--- src/rtl/multicycle_controller.sv ---
// Main control FSM for the multicycle RV32I core. Sequences each instruction
// through fetch/decode/execute/memory/writeback over a shared memory port,
// stalls on mem_ready, resolves BEQ/BNE and traps on illegal encodings or
// memory wait timeouts. Control outputs are decoded from the current state.
module multicycle_controller #(
    parameter int unsigned WAIT_TIMEOUT = 16,
    parameter int unsigned CNT_W        = $clog2(WAIT_TIMEOUT + 1)
) (
    input  logic       clk,
    input  logic       rst_n,
    input  logic [6:0] opcode,
    input  logic [2:0] funct3,
    input  logic       zero,
    input  logic       mem_ready,
    output logic       pc_write,
    output logic       ir_write,
    output logic       adr_src,
    output logic       mem_read,
    output logic       mem_write,
    output logic       reg_write,
    output logic [1:0] result_src,
    output logic [1:0] alu_src_a,
    output logic [1:0] alu_src_b,
    output logic [1:0] alu_op,
    output logic       illegal,
    output logic       mem_timeout,
    output logic [3:0] state_o
);

    // A disabled timeout still needs a 1-bit counter to stay well-formed.
    localparam int unsigned CW = (CNT_W < 1) ? 1 : CNT_W;
    localparam logic [CW-1:0] CNT_MAX  = {CW{1'b1}};
    localparam logic [CW-1:0] CNT_LAST = CW'((WAIT_TIMEOUT > 0) ? (WAIT_TIMEOUT - 1) : 0);

    localparam logic [6:0] OP_LOAD   = 7'b0000011;
    localparam logic [6:0] OP_STORE  = 7'b0100011;
    localparam logic [6:0] OP_RTYPE  = 7'b0110011;
    localparam logic [6:0] OP_ITYPE  = 7'b0010011;
    localparam logic [6:0] OP_JAL    = 7'b1101111;
    localparam logic [6:0] OP_BRANCH = 7'b1100011;

    localparam logic [2:0] F3_BEQ = 3'b000;
    localparam logic [2:0] F3_BNE = 3'b001;

    localparam logic [1:0] RES_ALUOUT = 2'b00;
    localparam logic [1:0] RES_MEM    = 2'b01;
    localparam logic [1:0] RES_ALU    = 2'b10;

    localparam logic [1:0] SRCA_PC    = 2'b00;
    localparam logic [1:0] SRCA_OLDPC = 2'b01;
    localparam logic [1:0] SRCA_RS1   = 2'b10;

    localparam logic [1:0] SRCB_RS2   = 2'b00;
    localparam logic [1:0] SRCB_IMM   = 2'b01;
    localparam logic [1:0] SRCB_FOUR  = 2'b10;

    localparam logic [1:0] ALU_ADD    = 2'b00;
    localparam logic [1:0] ALU_SUB    = 2'b01;
    localparam logic [1:0] ALU_FUNCT  = 2'b10;

    typedef enum logic [3:0] {
        S_RST      = 4'd0,
        S_FETCH    = 4'd1,
        S_DECODE   = 4'd2,
        S_MEMADR   = 4'd3,
        S_MEMREAD  = 4'd4,
        S_MEMWB    = 4'd5,
        S_MEMWRITE = 4'd6,
        S_EXECR    = 4'd7,
        S_EXECI    = 4'd8,
        S_ALUWB    = 4'd9,
        S_JAL      = 4'd10,
        S_BRANCH   = 4'd11,
        S_TRAP     = 4'd15
    } state_e;

    state_e        state_q, state_d;
    logic [CW-1:0] cnt_q, cnt_d;
    logic          illegal_q, illegal_d;
    logic          mem_timeout_q, mem_timeout_d;
    logic          waiting_c;
    logic          wait_expired_c;

    // Last permitted not-ready cycle of a memory wait.
    assign wait_expired_c = (WAIT_TIMEOUT != 0) && (cnt_q == CNT_LAST);

    // Next-state and control decode from the current state.
    always_comb begin
        state_d       = state_q;
        illegal_d     = illegal_q;
        mem_timeout_d = mem_timeout_q;
        waiting_c     = 1'b0;
        pc_write      = 1'b0;
        ir_write      = 1'b0;
        adr_src       = 1'b0;
        mem_read      = 1'b0;
        mem_write     = 1'b0;
        reg_write     = 1'b0;
        result_src    = RES_ALUOUT;
        alu_src_a     = SRCA_PC;
        alu_src_b     = SRCB_RS2;
        alu_op        = ALU_ADD;

        unique case (state_q)
            S_RST: begin
                state_d = S_FETCH;
            end
            S_FETCH: begin
                waiting_c = 1'b1;
                adr_src   = 1'b0;
                mem_read  = 1'b1;
                if (mem_ready) begin
                    ir_write   = 1'b1;
                    pc_write   = 1'b1;
                    alu_src_a  = SRCA_PC;
                    alu_src_b  = SRCB_FOUR;
                    alu_op     = ALU_ADD;
                    result_src = RES_ALU;
                    state_d    = S_DECODE;
                end else if (wait_expired_c) begin
                    state_d       = S_TRAP;
                    mem_timeout_d = 1'b1;
                end
            end
            S_DECODE: begin
                // Branch target is computed here into ALUOut.
                alu_src_a = SRCA_OLDPC;
                alu_src_b = SRCB_IMM;
                alu_op    = ALU_ADD;
                unique case (opcode)
                    OP_LOAD, OP_STORE: state_d = S_MEMADR;
                    OP_RTYPE:          state_d = S_EXECR;
                    OP_ITYPE:          state_d = S_EXECI;
                    OP_JAL:            state_d = S_JAL;
                    OP_BRANCH: begin
                        if ((funct3 == F3_BEQ) || (funct3 == F3_BNE)) begin
                            state_d = S_BRANCH;
                        end else begin
                            state_d   = S_TRAP;
                            illegal_d = 1'b1;
                        end
                    end
                    default: begin
                        state_d   = S_TRAP;
                        illegal_d = 1'b1;
                    end
                endcase
            end
            S_MEMADR: begin
                alu_src_a = SRCA_RS1;
                alu_src_b = SRCB_IMM;
                alu_op    = ALU_ADD;
                state_d   = opcode[5] ? S_MEMWRITE : S_MEMREAD;
            end
            S_MEMREAD: begin
                waiting_c = 1'b1;
                adr_src   = 1'b1;
                mem_read  = 1'b1;
                if (mem_ready) begin
                    state_d = S_MEMWB;
                end else if (wait_expired_c) begin
                    state_d       = S_TRAP;
                    mem_timeout_d = 1'b1;
                end
            end
            S_MEMWB: begin
                result_src = RES_MEM;
                reg_write  = 1'b1;
                state_d    = S_FETCH;
            end
            S_MEMWRITE: begin
                waiting_c = 1'b1;
                adr_src   = 1'b1;
                mem_write = 1'b1;
                if (mem_ready) begin
                    state_d = S_FETCH;
                end else if (wait_expired_c) begin
                    state_d       = S_TRAP;
                    mem_timeout_d = 1'b1;
                end
            end
            S_EXECR: begin
                alu_src_a = SRCA_RS1;
                alu_src_b = SRCB_RS2;
                alu_op    = ALU_FUNCT;
                state_d   = S_ALUWB;
            end
            S_EXECI: begin
                alu_src_a = SRCA_RS1;
                alu_src_b = SRCB_IMM;
                alu_op    = ALU_FUNCT;
                state_d   = S_ALUWB;
            end
            S_ALUWB: begin
                result_src = RES_ALUOUT;
                reg_write  = 1'b1;
                state_d    = S_FETCH;
            end
            S_JAL: begin
                // PC takes the jump target from ALUOut; ALUWB then writes oldPC+4.
                alu_src_a  = SRCA_OLDPC;
                alu_src_b  = SRCB_FOUR;
                alu_op     = ALU_ADD;
                result_src = RES_ALUOUT;
                pc_write   = 1'b1;
                state_d    = S_ALUWB;
            end
            S_BRANCH: begin
                alu_src_a  = SRCA_RS1;
                alu_src_b  = SRCB_RS2;
                alu_op     = ALU_SUB;
                result_src = RES_ALUOUT;
                pc_write   = (funct3 == F3_BEQ) ? zero : ~zero;
                state_d    = S_FETCH;
            end
            S_TRAP: begin
                state_d = S_TRAP;
            end
            default: begin
                state_d = S_TRAP;
            end
        endcase
    end

    // Consecutive not-ready counter for the memory waiting states.
    always_comb begin
        cnt_d = cnt_q;
        if ((state_d != state_q) || mem_ready) begin
            cnt_d = '0;
        end else if (waiting_c && (cnt_q != CNT_MAX)) begin
            cnt_d = cnt_q + CW'(1);
        end
    end

    // State, counter and sticky trap flags.
    always_ff @(posedge clk or negedge rst_n) begin
        if (!rst_n) begin
            state_q       <= S_RST;
            cnt_q         <= '0;
            illegal_q     <= 1'b0;
            mem_timeout_q <= 1'b0;
        end else begin
            state_q       <= state_d;
            cnt_q         <= cnt_d;
            illegal_q     <= illegal_d;
            mem_timeout_q <= mem_timeout_d;
        end
    end

    assign illegal     = illegal_q;
    assign mem_timeout = mem_timeout_q;
    assign state_o     = 4'(state_q);

endmodule

--- config.mk ---
export PLATFORM = asap7
export DESIGN_NAME = multicycle_controller
export DESIGN_NICKNAME = d
export VERILOG_FILES = /design/src/rtl/multicycle_controller.sv
export SDC_FILE = /design/constraint.sdc
export NUM_CORES = 1
export LEC_CHECK = 0
export BUFFER_PORTS_ARGS = -buffer_cell BUFx2_ASAP7_75t_R
export CAP_MARGIN = 20
export CORE_UTILIZATION = 25
export CORNER = BC
export CTS_CLUSTER_SIZE = 14
export DETAILED_ROUTE_END_ITERATION = 8
export SLEW_MARGIN = 30
export SYNTH_ARGS = -nofsm -noshare
export SYNTH_HDL_FRONTEND = slang
export SYNTH_SLANG_ARGS = --single-unit
--- constraint.sdc ---
# times in ps, capacitances in fF
create_clock -name clk -period 280 [get_ports clk]
set_clock_uncertainty 5 [all_clocks]
set_input_delay 56 -clock clk [delete_from_list [all_inputs] [get_ports clk]]
set_output_delay 56 -clock clk [all_outputs]
set_load 0.5 [all_outputs]
### Word level (Yosys, flattened, before mapping)

Cells that the tools add are included.
W data, S select, Z words.

* output and inout bits: 20
* logic and storage cells: 76
* flip-flop bits (word level): 11
* input bits: 14

* reductions and logical operators: 20
* bitwise operators: 3
* muxes and demuxes: 26
* equality and inequality tests: 22
* add/subtract/negate cells: 1

Operators by type and width (count)
* $pmux W4 S7: 1
* $pmux W4 S5: 1
* $eq A4 B3 Y1 const B: 4
* $eq A4 B4 Y1 const B: 4
* $mux W4: 4
* $eq A7 B6 Y1 const B: 2
* $eq A7 B7 Y1 const B: 2
* $pmux W2 S2: 3
* $reduce_or A2 Y1: 6
* $mux W5: 2
* $mux W1: 9
* $reduce_or A3 Y1: 3
* $eq A4 B2 Y1 const B: 2
* $reduce_or A4 Y1: 2
* $eq A7 B2 Y1 const B: 1
* $eq A7 B5 Y1 const B: 1
* $pmux W2 S3: 1
* $reduce_and A3 Y1: 2
* $add A5 B1 Y5 const B: 1
* $eq A5 B4 Y1 const B: 1
* $ne A5 B5 Y1 const B: 1
* $reduce_or A5 Y1: 1
* $eq A4 B1 Y1 const B: 1
* $logic_not A4 Y1: 1
* other kinds (12): 16

### Longest topological paths before layout

Gate-level depths: netlist (run 1).

* depth after elaboration: 8
* mapped depth: 7
* depth with buffers taken out: 6

### Worst setup path after synthesis (run 1)

Ideal clock, no wire load.

* path kind: reg2reg
* from: register state_q[2], in the netlist state_o[2]
* to: register cnt_q[0]
* buffers on the path: 0
* arrival time: 194.3 ps
* library setup time: 14.9 ps
* period minus slack after synthesis: 214.2 ps
* required time: 260.1 ps
* stages on the path, launching flop included: 7
* slack: 65.8 ps
* cells stage by stage: DFFASRHQNx1 > INVx2 > OR4x1 > AO21x1 > OA211x2 > XNOR2x1 > AND4x2

* word-level cells in the longest chain between the ends: 6
* elaborated cells between the ends (all ways): 26
* those cells by class: 12 x eq/ne; 7 x mux; 7 x reduce/logical

Ends and longest elaborated chain
* start: declaration: line 77 `state_e state_q, state_d;`
* start signal: assignment: line 243 `state_q <= state_d;`
* $eq A4 B4 Y1 (tied with other cells): line 104 `unique case (state_q)`
* $reduce_or A4 Y1 (no source line) (tied with other cells)
* $pmux W4 S7: line 104
* $ne A4 B4 Y1: line 228 `if ((state_d != state_q) || mem_ready) begin`
* $logic_or A1 B1 Y1: line 228
* $mux W5 / $reduce_bool A2 Y1 (equally long branches)
* end signal: assignment: line 244 `cnt_q <= cnt_d;`
* end: declaration: line 78 `logic [CW-1:0] cnt_q, cnt_d;`

Several ways; a longest one is shown, not always the timed one.
A chain may end at the register's enable or synchronous reset.

### Worst setup path after layout (run 1)

* from: register state_q[1], in the netlist state_o[1]
* to: output pc_write

* word-level cells in the longest chain between the ends: 2
* elaborated cells between the ends (all ways): 4
* those cells by class: 3 x eq/ne; 1 x mux

Ends and longest elaborated chain
* $eq A4 B4 Y1 / $eq A4 B1 Y1 (equally long branches): line 104
* $pmux W1 S3 (*): line 104
* end: declaration: line 15 `output logic pc_write,`

Every way passes the cells marked *; elsewhere a longest branch is shown, timed or not.

==> results of run 1 <==
## synth_stat cells (all sizes together)
cell / number
AOI211: 1
BUF: 5
AO21: 10
AND4: 13
AOI21: 2
NOR2: 5
TIEHI: 1
NAND2: 7
XNOR2: 4
INV: 17
OA21: 5
NAND3: 2
XOR2: 2
AO32: 1
DFFASRHQN: 11
AND5: 3
OR3: 9
OR2: 2
AOI22: 1
OA211: 2
AND2: 12
AO221: 1
OAI21: 4
AND3: 9
OR4: 3
## kinds of logic after synthesis
kind of cell              Yosys count  synth area share, %
DFF                                11                26.36
other                               1               0.2765
AOI/OAI and AO/OA                  27                18.53
and+or+nand+nor                    65                40.46
buffers and inverters              22                8.203
xor gates and xnor gates            6                6.175
## critical path, delay by kind of cell, from the launching register on
kind	cells	cell delay (ps)
AO/OA/AOI/OAI	2	33
buffers and inverters	2	38
flip-flops	1	53
AND/OR/NAND/NOR	3	52
## metal layers
metal  track usage (%)  part of all wire, %
M3               7.233                   43
M2               9.585                   40
M7                   0                    0
M6                   0                    0
M4               1.530                   10
M5               2.200                  6.4
## power by group through the flow
stage | Clock (uW) | Sequential, uW | Combinational [uW]
2_1_floorplan | 0 | 73.2 | 280
3_3_place_gp | 0 | 88.9 | 341
3_5_place_dp | 0 | 88.8 | 339
4_1_cts | 38.8 | 87.5 | 340
5_1_grt | 41.1 | 88.8 | 354
6_report | 37.8 | 87.7 | 339
## state kept, by name (all words and copies together) (netlist names)
register and count:
cnt_q 5, illegal 1, mem_timeout 1, state_o 4
## metrics by stage
stage,total power [uW],setup slack (ps),utilization [%],cells,instance area (um^2)
after floorplan,353.2,65.79,-,142,16.26
after global placement,429.5,34.20,32.78,232,20.24
after detailed placement,427.5,37.60,32.78,232,20.24
after CTS,466.3,10.78,33.25,236,20.53
after global routing,483.7,4.833,33.25,236,20.53
final,464.3,10.74,33.25,236,20.53
## area by class of cell
class / instances / area [um^2] / area share [%]
tap: 58 / 1.691 / 8.239
clock buffer: 4 / 0.2916 / 1.420
multi-input combinational: 98 / 10.31 / 50.21
timing repair buffer: 37 / 2.756 / 13.42
inverter: 17 / 0.8311 / 4.048
tie: 11 / 0.4811 / 2.344
sequential: 11 / 4.170 / 20.31
## worst paths after layout
path                       cells past startpoint                      end
max reg2reg                                    6     cnt_q[2]$_DFFE_PN0P_
min                                            1     cnt_q[3]$_DFFE_PN0P_
min in group clk                               1      illegal$_DFFE_PN0P_
max in group asynchronous                      1  mem_timeout$_DFFE_PN0P_
min reg2reg                                    1      illegal$_DFFE_PN0P_
max                                            7                 pc_write
==> summary.md, run 1 <==
| Metric | Value |
|---|---|
| Commonest non-fill, non-tap cell in the layout | `BUFx2` |
| Number of buffers created by CTS | `3` |
| Biggest area consumer among synthesized cells | `DFFASRHQNx1` |
| WL M2 | `138 um` |
| Crit-path cells | `BUFx3 -> AND2x2 -> AND3x1 -> AND2x2 -> AO21x1 -> AO21x1 -> BUFx2` |
| Commonest non-fill, non-tap cells in the layout | `BUFx2, INVx1, AND2x2` |
| M4 Routed Length | `35 um` |
| Horiz. Die Dim | `9.954 um` |
| Row count | `29` |
| Worst path slowest cell | `DFFASRHQNx1` |
| Clk pwr share | `8.1%` |
| Share of cells above drive strength 1 | `46.07%` |
| Hold buffers post-CTS | `0` |
| CTS root buffer | `BUFx2` |
| Crit Path Category | `reg2out` |
| Area grow syn2layout | `29.77%` |
| Synth cell types | `35` |
| Setup crit start kind | `register` |
| Sequential area share after synthesis | `26.36%` |
| Int Power | `253.2 uW` |
| Post-Syn Area per Cell | `0.1198 um^2` |
| Switch Pwr | `211.1 uW` |
| Final hold vios | `0` |
| Seq pwr share | `18.9%` |
| Setup crit start | `state_o[1]$_DFF_PN0_` |
| PwrDens | `22620 mW/mm^2` |
| Initial core utilization | `25.63%` |
| DR vias/cell | `5.758` |
| Worst Tran Pin Value | `78.37 ps` |
| Max Cap Viol | `0` |
| Status | `finished, final reports clean` |
| RSZ-0062 raised after global routing | `no` |
| Worst skew pair latency | `29 ps` |
| Worst Path Max Fanout | `9` |
| Logic pwr share | `73.0%` |
| Minimum clock period | `269.3 ps` |
| Nets@finish | `193` |
| Initial DRC Count | `13` |
| Synth Warn # | `1` |
| CTS H-tree depth | `1` |
| DR pass1 iterations | `2` |
| Syn Std Cell Area | `15.82 um^2` |
| Post-synth top area share | `26.36%` |
| Slowest cell delay on critical path | `53 ps` |
| Clock Sinks | `11` |
| Core outline area | `61.73 um^2` |
| Top post-synthesis cells by area | `DFFASRHQNx1, AND2x2, AND3x1, AO21x1, AND4x1` |
| Setup violators final | `0` |
| CTS tree | `built` |
| Post-CTS Resized | `0` |
| Hpwl dp | `283.8 um` |
| Overflow after GRT | `0` |
| IO Port Bufs | `33` |
| Final-layout fill cell count | `329` |
| CP Capture Type | `primary output` |
| Slew HR | `75.51%` |
| Drt drc | `0` |
| Routability congestion estimate | `0.5552` |
| Achievable frequency | `3.714 GHz` |
| Setup TNS | `0 ps` |
| Die area | `99.08 um^2` |
| GR Util All Layers | `4.175%` |
| M3 WL post-DR | `146 um` |
| Die height | `9.954 um` |
| Clock slew at reported path FFs | `15 ps` |
| Synth Instances | `132` |
| Clock buffer depth | `2` |
| Sw Ratio | `45.47%` |
| Worst min path class | `in2async` |
| Yosys reg bits | `11` |
| Reg2Reg Setup Slack | `31 ps` |
| Critical Path RT | `219 ps` |
| Via count | `1359` |
| Crit path DAT | `208 ps` |
| Vias in the first global route | `1234` |
| Avg WL per Cell | `1.453 um` |
| VDD IR max | `4.506 mV` |
| Slew Limit Fails | `0` |
| First-pass GRT wire length | `537 um` |
| Antenna cells | `0` |
| Reg2reg start | `state_o[0]$_DFF_PN0_` |
| Io pins | `34` |
| Leakage Power | `0.01158 uW` |
| Setup bufs post-CTS | `0` |
| Final Cycle Share | `96.17%` |
| Tightest hold margin | `21.18 ps` |
| Largest net degree at the start of global routing | `13` |
| Routed Wire Length | `343 um` |
| ANT nets after route | `0` |
Power figures use the tool's default switching activity.
==> run 2: changes to the inputs <==
--- a/config.mk
+++ b/config.mk
@@ -11,6 +11,7 @@
 export CORNER = BC
 export CTS_CLUSTER_SIZE = 14
 export DETAILED_ROUTE_END_ITERATION = 8
+export REMOVE_ABC_BUFFERS = 1
 export SLEW_MARGIN = 30
 export SYNTH_ARGS = -nofsm -noshare
 export SYNTH_HDL_FRONTEND = slang
==> run 2 against run 1 <==
  * Register-to-register slack got worse by 6 ps
  * Sequential power increased by 2%
  * Fmax decreased by 0.82%
  * Worst setup slack got worse by 2.2 ps
  * Global-route usage about the same
  * Combinational power decreased by 3%
  * Via count decreased by 3.7%
  * Utilization decreased by 0.28 points
  * Highest routed layer unchanged
==> summary.md, run 2 (synthesis gave the netlist of run 1 again) <==
| Metric | Value |
|---|---|
| Status | `finished, final reports clean` |
| Post-CTS Resized | `0` |
| M3 WL post-DR | `147 um` |
| Clock buffer depth | `2` |
| GR Util All Layers | `4.168%` |
| Initial DRC Count | `18` |
| First-pass GRT wire length | `548 um` |
| Worst min path class | `in2async` |
| Commonest non-fill, non-tap cells in the layout | `BUFx2, INVx1, AND2x2` |
| Achievable frequency | `3.684 GHz` |
| Final Cycle Share | `96.96%` |
| RSZ-0062 raised after global routing | `no` |
| Clock Sinks | `11` |
| Final core utilization | `32.97%` |
| WL M2 | `127 um` |
| CTS tree | `built` |
| Crit path DAT | `210 ps` |
| Die area | `99.08 um^2` |
| Worst Tran Pin Value | `74.41 ps` |
| CTS H-tree depth | `1` |
| CP Capture Type | `primary output` |
| Crit Path Category | `reg2out` |
| Buffers & Inverters on Critical Path | `1` |
| Core outline area | `61.73 um^2` |
| PwrDens | `22290 mW/mm^2` |
| Max Cap Viol | `0` |
| Die height | `9.954 um` |
| Routed Wire Length | `328 um` |
| Slew HR | `76.75%` |
| Slowest cell delay on critical path | `71 ps` |
| CTS root buffer | `BUFx2` |
| Row count | `29` |
| Commonest non-fill, non-tap cell in the layout | `BUFx2` |
| Antenna cells | `0` |
| Worst skew pair latency | `29 ps` |
| Avg WL per Cell | `1.402 um` |
| Setup crit start kind | `register` |
| Drt drc | `0` |
| IO Port Bufs | `33` |
| Routability congestion estimate | `0.5613` |
| ANT nets after route | `0` |
| Largest net degree at the start of global routing | `12` |
| Vias in the first global route | `1285` |
| Worst Path Max Fanout | `11` |
| DR vias/cell | `5.594` |
| Hpwl dp | `280.4 um` |
| Via count | `1309` |
| Crit-path cells | `AND2x2 -> AND3x1 -> AND2x2 -> AO21x1 -> AO21x1 -> BUFx2` |
| DR pass1 iterations | `3` |
| CP delay by family, top | `flip-flops` |
| Setup violators final | `0` |
| M4 Routed Length | `24 um` |
| Area grow syn2layout | `28.67%` |
| Share of cells above drive strength 1 | `45.45%` |
| Horiz. Die Dim | `9.954 um` |
| Nets@finish | `191` |
| Io pins | `34` |
| Hold buffers post-CTS | `0` |
| Initial core utilization | `25.63%` |
| Total power | `453.8 uW` |
| Final hold vios | `0` |
| Setup bufs post-CTS | `0` |
| VDD IR max | `3.694 mV` |
| Number of buffers created by CTS | `3` |
| Uppermost layer routed | `M5` |
| Number of flip-flops under the largest register name | `5` |
| Reg with most FFs | `cnt_q` |
| Placement Setup Slack | `30.46 ps` |
| Clock slew at reported path FFs | `14 ps` |
| Critical Path RT | `219 ps` |
| Worst path slowest cell | `DFFASRHQNx1` |
| Final-layout fill cell count | `325` |
| Overflow after GRT | `0` |
| Leakage Power | `0.01143 uW` |
| Worst setup margin | `8.521 ps` |
| Slew Limit Fails | `0` |
| Minimum clock period | `271.5 ps` |
| Setup TNS | `0 ps` |
-- run 2: layer usage --
metal,vias up,GRT usage (%)
M1,542,-
M2,681,9.289
M3,58,7.581
M4,28,0.7444
M5,0,2.847
M6,0,0
M7,-,0
-- run 2: stage by stage --
stage               std cells  hold slack [ps]  area, um^2
CTS                       234            21.03       20.35
global placement          230            32.79       20.06
detailed placement        230            32.41       20.06
finish                    234            21.09       20.35
floorplan                 137            30.92       15.79
global route              234            21.34       20.35
-- run 2: cell type report --
| cell class | count | area, um^2 | area share [%] |
|---|---|---|---|
| tie | 11 | 0.4811 | 2.364 |
| multi-input combinational | 98 | 10.31 | 50.64 |
| inverter | 17 | 0.8311 | 4.083 |
| timing repair buffer | 35 | 2.581 | 12.68 |
| tap | 58 | 1.691 | 8.309 |
| sequential | 11 | 4.170 | 20.49 |
| clock buffer | 4 | 0.2916 | 1.433 |
-- run 2: path summary, 6_finish.rpt --
kind / from / end / slack (ps) / cells after the start
min: rst_n / cnt_q[3]$_DFFE_PN0P_ / 21 / 1
min in group clk: illegal$_DFFE_PN0P_ / illegal$_DFFE_PN0P_ / 32 / 1
max in group asynchronous: rst_n / state_o[2]$_DFF_PN0_ / 238 / 1
min reg2reg: illegal$_DFFE_PN0P_ / illegal$_DFFE_PN0P_ / 32 / 1
max reg2reg: state_o[1]$_DFF_PN0_ / cnt_q[3]$_DFFE_PN0P_ / 26 / 6
max: state_o[1]$_DFF_PN0_ / pc_write / 9 / 6
-- run 2: report_power, final --
group	leakage, uW	switching, uW	internal (uW)
combinational	0.0100	161	167
sequential	0.00122	28.0	61.3
clock	0.000174	17.9	18.9
total	0.0114	206	247
